## src/rtl/relax_if.sv

```systemverilog
// Handshake and status bundle between the relaxation sequencer and its
// controller: phase request, settle feedback, strobes and per-phase results.
interface relax_if #(
  parameter int unsigned CW = 8
);
  logic          start;
  logic          settle_in;
  logic          node_init;
  logic          upd_en;
  logic          pad_sample;
  logic          done;
  logic          timeout;
  logic          busy;
  logic [CW-1:0] iter_cnt;

  modport master (
    output start, settle_in,
    input  node_init, upd_en, pad_sample, done, timeout, busy, iter_cnt
  );

  modport slave (
    input  start, settle_in,
    output node_init, upd_en, pad_sample, done, timeout, busy, iter_cnt
  );
endinterface

```

## src/rtl/relax_sequencer.sv

```systemverilog
// Node-relaxation sequencer: init window after reset, then per phase issues
// update strobes until the node array settles or the iteration limit hits.
module relax_sequencer #(
  parameter int unsigned MAX_ITER    = 64,
  parameter int unsigned MIN_ITER    = 4,
  parameter int unsigned SETTLE_RUN  = 2,
  parameter int unsigned INIT_CYCLES = 16,
  parameter int unsigned CW          = 8
) (
  input logic     eclk,
  input logic     erst,
  relax_if.slave  bus
);

  localparam int unsigned IW = (INIT_CYCLES > 1) ? $clog2(INIT_CYCLES) : 1;
  localparam logic [CW-1:0] MAX_N   = CW'(MAX_ITER);
  localparam logic [CW-1:0] MIN_N   = CW'(MIN_ITER);
  localparam logic [CW-1:0] SR_N    = CW'(SETTLE_RUN);
  localparam logic [IW-1:0] INIT_LAST = IW'(INIT_CYCLES - 1);

  typedef enum logic [2:0] {
    S_INIT,
    S_IDLE,
    S_RUN,
    S_SAMPLE,
    S_DONE
  } state_t;

  state_t        state, state_d;
  logic [IW-1:0] init_cnt, init_cnt_d;
  logic [CW-1:0] n, n_d, n_inc;
  logic [CW-1:0] s, s_d, s_inc;
  logic [CW-1:0] iter_d;
  logic          timeout_d;
  logic          node_init_d, busy_d, upd_en_d, pad_sample_d, done_d;

  // State, counters and all outputs; erst wins at every edge.
  always_ff @(posedge eclk) begin
    if (erst) begin
      state          <= S_INIT;
      init_cnt       <= '0;
      n              <= '0;
      s              <= '0;
      bus.node_init  <= 1'b1;
      bus.busy       <= 1'b1;
      bus.upd_en     <= 1'b0;
      bus.pad_sample <= 1'b0;
      bus.done       <= 1'b0;
      bus.timeout    <= 1'b0;
      bus.iter_cnt   <= '0;
    end else begin
      state          <= state_d;
      init_cnt       <= init_cnt_d;
      n              <= n_d;
      s              <= s_d;
      bus.node_init  <= node_init_d;
      bus.busy       <= busy_d;
      bus.upd_en     <= upd_en_d;
      bus.pad_sample <= pad_sample_d;
      bus.done       <= done_d;
      bus.timeout    <= timeout_d;
      bus.iter_cnt   <= iter_d;
    end
  end

  // Next state, counter updates and next-cycle output values.
  always_comb begin
    state_d    = state;
    init_cnt_d = init_cnt;
    n_d        = n;
    s_d        = s;
    iter_d     = bus.iter_cnt;
    timeout_d  = bus.timeout;
    n_inc      = n + CW'(1);
    // Settle run length saturates so it can never wrap during a long phase.
    s_inc      = bus.settle_in ? ((s == SR_N) ? SR_N : s + CW'(1)) : '0;

    case (state)
      S_INIT: begin
        if (init_cnt == INIT_LAST) state_d = S_IDLE;
        else                       init_cnt_d = init_cnt + IW'(1);
      end
      S_IDLE: begin
        if (bus.start) begin
          state_d = S_RUN;
          n_d     = '0;
          s_d     = '0;
        end
      end
      S_RUN: begin
        n_d = n_inc;
        s_d = s_inc;
        if (n_inc >= MIN_N && s_inc >= SR_N) begin
          state_d   = S_SAMPLE;
          iter_d    = n_inc;
          timeout_d = 1'b0;
        end else if (n_inc == MAX_N) begin
          state_d   = S_SAMPLE;
          iter_d    = MAX_N;
          timeout_d = 1'b1;
        end
      end
      S_SAMPLE: state_d = S_DONE;
      S_DONE:   state_d = S_IDLE;
      default:  state_d = S_INIT;
    endcase

    node_init_d  = (state_d == S_INIT);
    busy_d       = (state_d != S_IDLE);
    upd_en_d     = (state_d == S_RUN);
    pad_sample_d = (state_d == S_SAMPLE);
    done_d       = (state_d == S_DONE);
  end

endmodule

```

## src/flat_wrapper.sv

```systemverilog
// flat-port wrapper written by rule: the top's interface ports become plain ports
module relax_sequencer_flat 
#(
  parameter int unsigned MAX_ITER    = 64,
  parameter int unsigned MIN_ITER    = 4,
  parameter int unsigned SETTLE_RUN  = 2,
  parameter int unsigned INIT_CYCLES = 16,
  parameter int unsigned CW          = 8
)
  (eclk, erst, bus_start, bus_settle_in, bus_node_init, bus_upd_en, bus_pad_sample, bus_done, bus_timeout, bus_busy, bus_iter_cnt);
  relax_if #(.CW(CW)) bus_i ();
  input logic eclk;
  input logic erst;
  input wire logic [$bits(bus_i.start)-1:0] bus_start;
  input wire logic [$bits(bus_i.settle_in)-1:0] bus_settle_in;
  output wire logic [$bits(bus_i.node_init)-1:0] bus_node_init;
  output wire logic [$bits(bus_i.upd_en)-1:0] bus_upd_en;
  output wire logic [$bits(bus_i.pad_sample)-1:0] bus_pad_sample;
  output wire logic [$bits(bus_i.done)-1:0] bus_done;
  output wire logic [$bits(bus_i.timeout)-1:0] bus_timeout;
  output wire logic [$bits(bus_i.busy)-1:0] bus_busy;
  output wire logic [$bits(bus_i.iter_cnt)-1:0] bus_iter_cnt;
  assign bus_i.start = bus_start;
  assign bus_i.settle_in = bus_settle_in;
  assign bus_node_init = bus_i.node_init;
  assign bus_upd_en = bus_i.upd_en;
  assign bus_pad_sample = bus_i.pad_sample;
  assign bus_done = bus_i.done;
  assign bus_timeout = bus_i.timeout;
  assign bus_busy = bus_i.busy;
  assign bus_iter_cnt = bus_i.iter_cnt;
  relax_sequencer #(.MAX_ITER(MAX_ITER), .MIN_ITER(MIN_ITER), .SETTLE_RUN(SETTLE_RUN), .INIT_CYCLES(INIT_CYCLES), .CW(CW)) u_core (.eclk(eclk), .erst(erst), .bus(bus_i));
endmodule
```

## config.mk

```make
export PLATFORM = ihp-sg13g2
export DESIGN_NAME = relax_sequencer_flat
export DESIGN_NICKNAME = d
export VERILOG_FILES = /design/src/rtl/relax_if.sv /design/src/rtl/relax_sequencer.sv /design/src/flat_wrapper.sv
export SDC_FILE = /design/constraint.sdc
export NUM_CORES = 1
export LEC_CHECK = 0
export ABC_AREA = 1
export BUFFER_PORTS_ARGS = -buffer_cell sg13g2_buf_2
export CORE_UTILIZATION = 45
export CTS_CLUSTER_DIAMETER = 40
export CTS_CLUSTER_SIZE = 8
export DETAILED_ROUTE_END_ITERATION = 12
export GPL_TIMING_DRIVEN = 0
export HOLD_SLACK_MARGIN = 0.03
export PLACE_DENSITY = 0.65
export REMOVE_ABC_BUFFERS = 1
export SLEW_MARGIN = 15
export SYNTH_ARGS = -nofsm -noshare
export SYNTH_HDL_FRONTEND = slang
export SYNTH_SLANG_ARGS = --single-unit
export TNS_END_PERCENT = 5
```

## constraint.sdc

```tcl
create_clock -name eclk -period 1.9 [get_ports eclk]
set_clock_uncertainty 0.05 [all_clocks]
set_input_delay 0.38 -clock eclk [delete_from_list [all_inputs] [get_ports eclk]]
set_output_delay 0.38 -clock eclk [all_outputs]
set_load 0.02 [all_outputs]
```

==> results of run 1 <==
## power groups by stage
stage	clock, W	combinational (W)	sequential [W]
CTS	0.000369	0.0000271	0.00102
finish	0.000354	0.0000281	0.00102
floorplan	0	0.0000136	0.00104
global placement	0	0.0000242	0.00104
global route	0.000402	0.0000331	0.00102
detailed placement	0	0.0000270	0.00104
## cell usage in the layout (no fill, tap or decap)
master / n
buf_2: 18
nand2_1: 39
a21oi_1: 23
inv_2: 1
buf_4: 9
and3_1: 1
a22oi_1: 5
a21oi_2: 6
nand2_2: 12
nand3_1: 10
nor2b_2: 2
nor2_2: 2
inv_1: 24
nor4_1: 1
nor2_1: 28
tiehi: 36
buf_1: 10
xnor2_1: 4
nand2b_1: 10
xor2_1: 1
nor2b_1: 2
nand4_1: 3
o21ai_1: 1
nor3_1: 9
nand3b_1: 1
dfrbpq_1: 36
## repair_timing
item | 4_1_cts | 5_1_grt
endpoints found under the setup margin | 0 | 8
setup buffers | 0 | 1
resized for setup | 0 | 1
hold buffers | 0 | 0
## critical path, stage by stage, from the launching register on
cell and delay [ns]:
dfrbpq_1 0.24, nand2_2 0.08, nor2b_2 0.08, nand3_1 0.15, nor2_2 0.14, nor2_1 0.06, nand2_1 0.05, nand2_1 0.06
nor2_1 0.08, nand2_2 0.10, nand2_2 0.07, nand2_2 0.05, nand2_2 0.06, buf_2 0.16, nand2_1 0.07, a21oi_1 0.07
## through the flow
stage | worst slack [ns] | instance area [µm²] | hold slack (ns)
final | 0.221 | 3980 | 0.246
after global routing | 0.0160 | 3980 | 0.269
after CTS | 0.128 | 3970 | 0.250
after detailed placement | 0.107 | 3810 | 0.237
after global placement | 0.250 | 3740 | 0.234
after floorplan | 0.526 | 3590 | 0.223
## flip-flops by register name (all words and copies together) (netlist names)
name	cells
u_core.s	8
u_core.n	8
u_core.bus.timeout	1
u_core.state	3
u_core.bus.node_init	1
u_core.init_cnt	4
u_core.bus.upd_en	1
u_core.bus.pad_sample	1
u_core.bus.busy	1
u_core.bus.iter_cnt	8
## worst paths after layout
kind	startpoint	to	slack (ns)	depth (start not counted)
max	u_core.s[1]	u_core.bus.iter_cnt[7]	0.22	15
min	u_core.bus.timeout	u_core.bus.timeout	0.25	2
max reg2reg	u_core.s[1]	u_core.bus.iter_cnt[7]	0.22	15
min reg2reg	u_core.bus.timeout	u_core.bus.timeout	0.25	2
## final cells by class
type / instances / area, µm²
flip-flops and latches: 36 / 1760
fillers: 430 / 3210
clock buffers: 9 / 131
multi-input cells: 160 / 1450
inverters: 21 / 116
repair buffers: 28 / 236
tie cells: 36 / 261
clock inverters: 4 / 21.8
## layer usage
layer | up-vias | share of wire (%)
Metal5 | - | 0
Metal4 | 0 | 0.33
Metal3 | 4 | 49
Metal2 | 648 | 51
Metal1 | 856 | -
## cells by family after synthesis
logic type	synth area share, %
other cells	0.213
simple gates	29.8
compound gates	10.5
xor+xnor	2.13
flops	51.8
buf+inv	5.59
==> qor.yml, run 1 <==
status:
  status: "completed"
global_route:
  metal2_usage_pct: 12.2
  grt_overflow: 0
  grt_pass1_vias: 1623
  grt_use_metal4_pct: 0
  grt_start_max_net_pins: 9
  grt_antenna_before_repair: 0
  grt.busiest_layer: "Metal2"
  metal3_usage_pct: 9.48
  grt_pass1_wl_um: 8810
  grt.total_usage_pct: 5.35
clock_network:
  clockBufferDepth: 2
  cts_htree_levels: 3
  cts-root-buf: "buf_4"
  cts_tree: "built"
  clock_latency_ns: 0.22
  cts_buffers: 9
  path_clk_slew_ns: 0.04
  cts_sinks: 36
pwr:
  power.leakage_nw: 211
  power_frac_comb_pct: 2.0
  power_density_nw_per_um2: 354
  clockPowerShare_pct: 25.2
  finalPower_w: 0.00141
  power.switching_w: 0.000198
  vdd_drop_max_mv: 3.03
  intPower_w: 0.00121
  switching_share_pct: 14.1
  power_frac_seq_pct: 72.8
logic_synthesis:
  synthTopCellsByArea: "dfrbpq_1 (52%), nand2_1 (8.3%), a21oi_1 (6.1%)"
  syn-cell-area_um2: 3410
  synthTopCellsByCount: "nand2_1 (39), dfrbpq_1 (36), nor2_1 (28)"
  yosys.area.top_type_share_pct: 51.8
  synth_seq_cells: 36
  synth_top_area_cell: "dfrbpq_1"
  syn_inst: 225
  syn_area_per_cell_um2: 15.1
  ys_seq_area_share_pct: 51.8
  synth_ff_type: "dfrbpq_1"
  synth.distinct_cells: 26
  yosysWarningCount: 1
  yosysMostFrequentCell: "nand2_1"
worst_setup_path:
  cp-start-kind: "flip-flop"
  endpoint_kind: "flip-flop"
  arrival_ns: 1.72
  crit_required_ns: 1.95
  worst-setup-path-type: "flip-flop to flip-flop"
  crit_fanout: 8
sta:
  min_period_ns: 1.68
  fmax_ghz: 0.596
  setup_tns_ns: 0
  worst_slew_pin_slew_ns: 0.219
  slew_viol_final: 0
  slew_headroom_pct: 91.3
  final_hold_viol_count: 0
  grt_setup_unrepaired: "false"
  drv_fanout: 0
  setup_viol: 0
  min_period_over_period_pct: 88.4
drt:
  drt-metal2-wl_um: 2600
  vias_per_cell: 5.13
  wl_per_cell_um: 17.5
  routed_wl_um: 5140
  dr.first_iter.drc_count: 61
  ant_nets: 0
  routed-wl-metal3_um: 2520
  vias: 1508
  drtPass1Iterations: 4
  wl_metal4_um: 17
  drc_errors: 0
final_layout:
  drive_above_1_share_pct: 17.0
  antenna_cells: 0
  final_cells: 294
  syn_to_final_growth_pct: 16.7
  post-route-util_pct: 55.3
  nets: 296
floorplan:
  die_w_um: 122
  initial_core_util_pct: 47.4
  die_h_um: 122
  placeableCoreArea_um2: 7190
  pin_count: 18
  dieArea_um2: 14900
  num_tap_cells: 0
  num_rows: 22
flow_run:
  maxCapViolations: 0
place:
  port_buffers: 17
  place_congestion: 0.448
  placed_cells: 280
  hpwl_um: 3940
min_path:
  hold_class: "flip-flop to flip-flop"
Note: power is estimated with default switching activity, not from simulation.
==> run 2: changes to the inputs <==
Clock period 1.9 ns to 2.2 ns, I/O delays scaled along.
==> qor.yml, run 2 (same netlist as run 1, synthesis figures left out) <==
floorplan:
  die_h_um: 122
  num_rows: 22
  placeableCoreArea_um2: 7190
  pin_count: 18
  die_w_um: 122
  initial_core_util_pct: 47.4
  num_tap_cells: 0
  dieArea_um2: 14900
drt:
  vias: 1512
  vias_per_cell: 5.16
  wl_per_cell_um: 17.5
  drtPass1Iterations: 4
  dr.first_iter.drc_count: 56
  drc_errors: 0
  routed_wl_um: 5110
  ant_nets: 0
final_layout:
  fill_cells: 430
  syn_to_final_growth_pct: 16.4
  layout_commonest_cell: "nand2_1"
  layout_common_cells: "nand2_1 (39), dfrbpq_1 (36), tiehi (36), nor2_1 (28), inv_1 (24)"
  nets: 295
  reg_top3: "u_core.bus.iter_cnt: 8 flops, u_core.n: 8 flops, u_core.s: 8 flops"
  drive_above_1_share_pct: 16.7
  antenna_cells: 0
  final_cells: 293
place:
  hpwl_um: 3940
  port_buffers: 17
  place_congestion: 0.448
  placed_cells: 280
  place_ws_ns: 0.347
worst_setup_path:
  cp-start-kind: "flip-flop"
  cpMaxStageDelayCell: "dfrbpq_1"
  crit_start: "u_core.s[1]"
  endpoint_kind: "flip-flop"
  crit_chain: "nand2_2 > nor2b_2 > nand3_1 > nor2_2 > nor2_1 > nand2_1 > nand2_1 > nor2_1 > nand2_2 > nand2_2 > nand2_2 > nand2_2 > buf_1 > nand2_1 > a21oi_1"
  worst-setup-path-type: "flip-flop to flip-flop"
  crit_required_ns: 2.24
  reg2reg_from: "u_core.s[1]"
  arrival_ns: 1.79
  crit_fanout: 8
  crit_family: "simple AND/OR/NAND/NOR gates"
  cp_num_buf_inv: 1
  slowest_delay_ns: 0.24
  critPathMostFrequentCell: "nand2_2"
clock_network:
  cts_buffers: 9
  cts_sinks: 36
  clock_latency_ns: 0.22
  path_clk_slew_ns: 0.04
  cts_resized: 0
  clockBufferDepth: 2
  cts-root-buf: "buf_4"
  ctsHoldBuffers: 0
  post-cts-setup-buffer-count: 0
  cts_htree_levels: 3
  cts_tree: "built"
sta:
  min_period_over_period_pct: 79.3
  slew_headroom_pct: 91.2
  grt_setup_unrepaired: "false"
  holdWs_ns: 0.246
  drv_fanout: 0
  setup_viol: 0
  setup_ws_ns: 0.455
  setup_tns_ns: 0
  min_period_ns: 1.74
  fmax_ghz: 0.573
  worst_slew_pin_slew_ns: 0.220
  final_hold_viol_count: 0
  slew_viol_final: 0
flow_run:
  maxCapViolations: 0
global_route:
  grt_use_metal4_pct: 0
  grt_pass1_vias: 1623
  grt_antenna_before_repair: 0
  grt_start_max_net_pins: 9
  grt.busiest_layer: "Metal2"
  grt_overflow: 0
  metal2_usage_pct: 12.2
  metal3_usage_pct: 9.48
  grt_pass1_wl_um: 8810
  grt.total_usage_pct: 5.35
pwr:
  power_density_nw_per_um2: 306
  vdd_drop_max_mv: 2.55
  power.leakage_nw: 211
min_path:
  hp-start: "u_core.bus.timeout"
  hold_class: "flip-flop to flip-flop"
status:
  status: "completed"
## run 2: cell types whose count changed in the layout (fill, tap and decap cells not counted), sizes merged
cell  change
buf       -1
## run 2: final cells by class
cell class | instances | area (µm²) | share of cell area [%]
flip-flops and latches | 36 | 1760 | 44.5
multi-input cells | 160 | 1450 | 36.5
tie cells | 36 | 261 | 6.59
repair buffers | 27 | 227 | 5.72
clock buffers | 9 | 131 | 3.29
inverters | 21 | 116 | 2.93
clock inverters | 4 | 21.8 | 0.549
## run 2: path summary, 6_finish.rpt
path / to / slack [ns] / depth (start not counted)
worst min-delay path: u_core.bus.timeout / 0.25 / 2
worst max register to register: u_core.bus.iter_cnt[7] / 0.46 / 15
worst min register to register: u_core.bus.timeout / 0.25 / 2
worst max-delay path: u_core.bus.iter_cnt[7] / 0.46 / 15
## run 2: metal layers
metal,vias up,routed length (µm)
Metal5,-,0
Metal1,854,-
Metal3,10,2520
Metal2,648,2550
Metal4,0,45
## run 2: through the flow
stage	power, W	util [%]	area (µm²)
2_1_floorplan	0.000906	-	3590
3_3_place_gp	0.000916	52.1	3740
3_5_place_dp	0.000918	53.1	3810
4_1_cts	0.00123	55.2	3970
5_1_grt	0.00126	55.2	3970
6_report	0.00121	55.2	3970
## run 2: power by group
part	total (W)	switching, W	internal, W
logic	0.0000241	0.0000187	0.00000537
clock network	0.000305	0.000150	0.000155
registers	0.000884	0.00000163	0.000883
total	0.00121	0.000170	0.00104
## run 2: worst min-delay path: stages (launching register included)
cell and delay, ns:
dfrbpq_1 0.18, inv_1 0.03, a21oi_1 0.05
==> run 3: changes to the inputs <==
Settings changed: ABC_AREA 1 to 0.
Clock period 2.2 ns to 1.8 ns, I/O delays scaled along.
==> qor.yml, run 3 <==
status:
  status: "completed"
global_route:
  grt_pass1_vias: 1532
  grt.total_usage_pct: 5.13
  grt_start_max_net_pins: 9
  grt_pass1_wl_um: 8870
  grt_antenna_before_repair: 0
  grt_overflow: 0
logic_synthesis:
  syn_area_per_cell_um2: 16.6
  synth_comb_area_leader: "simple AND/OR/NAND/NOR gates"
  synth.distinct_cells: 32
  syn_inst: 212
  yosys.area.top_type_share_pct: 50.0
  synth_xor_area_share_pct: 3.29
  synthTopCellsByCount: "dfrbpq_1 (36), nor2_1 (33), a21oi_1 (18)"
  synthMuxAreaShare_pct: 4.12
  yosysWarningCount: 1
  synth_seq_cells: 36
  synth_ff_type: "dfrbpq_1"
  yosysMostFrequentCell: "dfrbpq_1"
  syn-cell-area_um2: 3530
  synth_compound_gate_area_share_pct: 11.7
  ys_seq_area_share_pct: 50.0
  yosys.area_share.simple_pct: 25.9
  synthTopCellsByArea: "dfrbpq_1 (50%), nor2_1 (6.8%), a21oi_1 (4.6%)"
  synth_top_area_cell: "dfrbpq_1"
sta:
  drv_fanout: 0
  setup_viol: 0
  min_period_ns: 1.52
  fmax_ghz: 0.657
  grt_setup_unrepaired: "false"
  min_period_over_period_pct: 84.6
  worst_slew_pin_slew_ns: 0.306
  slew_viol_final: 0
  final_hold_viol_count: 0
  slew_headroom_pct: 87.8
  setup_tns_ns: 0
final_layout:
  nets: 278
  fill_cells: 457
  syn_to_final_growth_pct: 14.1
  drive_above_1_share_pct: 11.2
  antenna_cells: 0
  reg_top3: "u_core.bus.iter_cnt: 8 flops, u_core.n: 8 flops, u_core.s: 8 flops"
  regArea_um2: 1760
  multi_input_area_um2: 1590
  layout_common_cells: "dfrbpq_1 (36), tiehi (36), nor2_1 (33), a21oi_1 (18), buf_2 (17)"
  post-route-util_pct: 52.7
floorplan:
  initial_core_util_pct: 46.2
  die_w_um: 124
  placeableCoreArea_um2: 7640
  num_rows: 23
  die_h_um: 124
  pin_count: 18
  num_tap_cells: 0
  dieArea_um2: 15300
drt:
  vias_per_cell: 5.68
  wl_per_cell_um: 19.8
  dr.first_iter.drc_count: 45
  vias: 1568
  drtPass1Iterations: 4
  ant_nets: 0
  drc_errors: 0
  routed_wl_um: 5470
min_path:
  hp-start: "u_core.bus.timeout"
  min_to: "u_core.bus.timeout"
  holdPathStages: 2
  hold_class: "flip-flop to flip-flop"
pwr:
  switching_share_pct: 14.0
  power.switching_w: 0.000208
  power_frac_seq_pct: 72.9
  power_frac_comb_pct: 1.9
  vdd_drop_max_mv: 2.08
  power.leakage_nw: 237
  intPower_w: 0.00128
  power_density_nw_per_um2: 369
  clockPowerShare_pct: 25.2
place:
  hpwl_um: 4090
  port_buffers: 17
  place_congestion: 0.457
worst_setup_path:
  crit_family: "simple AND/OR/NAND/NOR gates"
  cp_num_buf_inv: 1
  rr_endpoint: "u_core.bus.iter_cnt[0]"
  cpMaxStageDelayCell: "nand4_1"
  worst-setup-path-type: "flip-flop to flip-flop"
  worstRegToRegCells: 6
  endpoint_kind: "flip-flop"
  crit_fanout: 8
  arrival_ns: 1.58
  slowest_delay_ns: 0.25
  crit_required_ns: 1.85
  cp-start-kind: "flip-flop"
  reg2reg_from: "u_core.n[0]"
  crit_chain: "buf_1 > nand4_1 > nor3_2 > and2_1 > or3_1 > mux2_1"
  regToRegSetupSlack_ns: 0.28
flow_run:
  maxCapViolations: 0
clock_network:
  cts_htree_levels: 3
  cts-root-buf: "buf_4"
  cts_tree: "built"
  cts_buffers: 9
  cts_resized: 0
  post-cts-setup-buffer-count: 0
  clockBufferDepth: 2
  clock_latency_ns: 0.22
  path_clk_slew_ns: 0.04
  cts_sinks: 36
  ctsHoldBuffers: 0
run 3: per-stage QoR:
| step | instances | hold WS [ns] | total power [W] | cell area, µm² | setup slack, ns |
|---|---|---|---|---|---|
| floorplan | 238 | 0.224 | 0.00111 | 3660 | 0.542 |
| global placement | 255 | 0.234 | 0.00112 | 3820 | 0.371 |
| detailed placement | 263 | 0.235 | 0.00112 | 3870 | 0.299 |
| CTS | 276 | 0.250 | 0.00150 | 4030 | 0.286 |
| global route | 276 | 0.273 | 0.00154 | 4030 | 0.188 |
| finish | 276 | 0.245 | 0.00148 | 4030 | 0.277 |
run 3: how the worst max path moves through the flow:
stage / from / end / slack (ns) / depth (start not counted)
after global placement: u_core.n[0] / u_core.bus.iter_cnt[6] / 0.37 / 5
after floorplan: u_core.state[2] / u_core.bus.iter_cnt[7] / 0.54 / 5
final: u_core.n[0] / u_core.bus.iter_cnt[0] / 0.28 / 6
after CTS: u_core.n[0] / u_core.bus.iter_cnt[0] / 0.29 / 6
after global routing: u_core.n[0] / u_core.bus.iter_cnt[2] / 0.19 / 6
after detailed placement: u_core.n[0] / u_core.bus.iter_cnt[0] / 0.30 / 6
run 3: cell families after synthesis:
group / after synthesis
XOR/XNOR: 8
AO/OA/AOI/OAI: 42
buffers and inverters: 18
AND/OR/NAND/NOR: 99
multiplexers: 8
flip-flops: 36
other: 1
run 3: power groups by stage:
stage / Clock (W) / Combinational (W) / Sequential [W]
after floorplan: 0 / 0.0000150 / 0.00109
after global placement: 0 / 0.0000257 / 0.00109
after detailed placement: 0 / 0.0000288 / 0.00109
after CTS: 0.000391 / 0.0000287 / 0.00108
after global routing: 0.000423 / 0.0000338 / 0.00108
final: 0.000374 / 0.0000287 / 0.00108
run 3: final cells by class:
type	count	share of cell area (%)
flip-flops and latches	36	43.8
multi-input cells	157	39.4
tie cells	36	6.49
repair buffers	25	5.27
clock buffers	9	3.24
inverters	9	1.22
clock inverters	4	0.541
run 3: worst min-delay path, stage by stage, from the launching register on:
cell and delay, ns:
dfrbpq_1 0.18, a21oi_1 0.05, nor3_1 0.03
run 3: routing by layer:
layer	part of all wire (%)	track usage, %	wire, µm
Metal2	55	13.6	2980
Metal3	43	7.67	2370
Metal4	2.2	0	120
Metal5	0	0	0
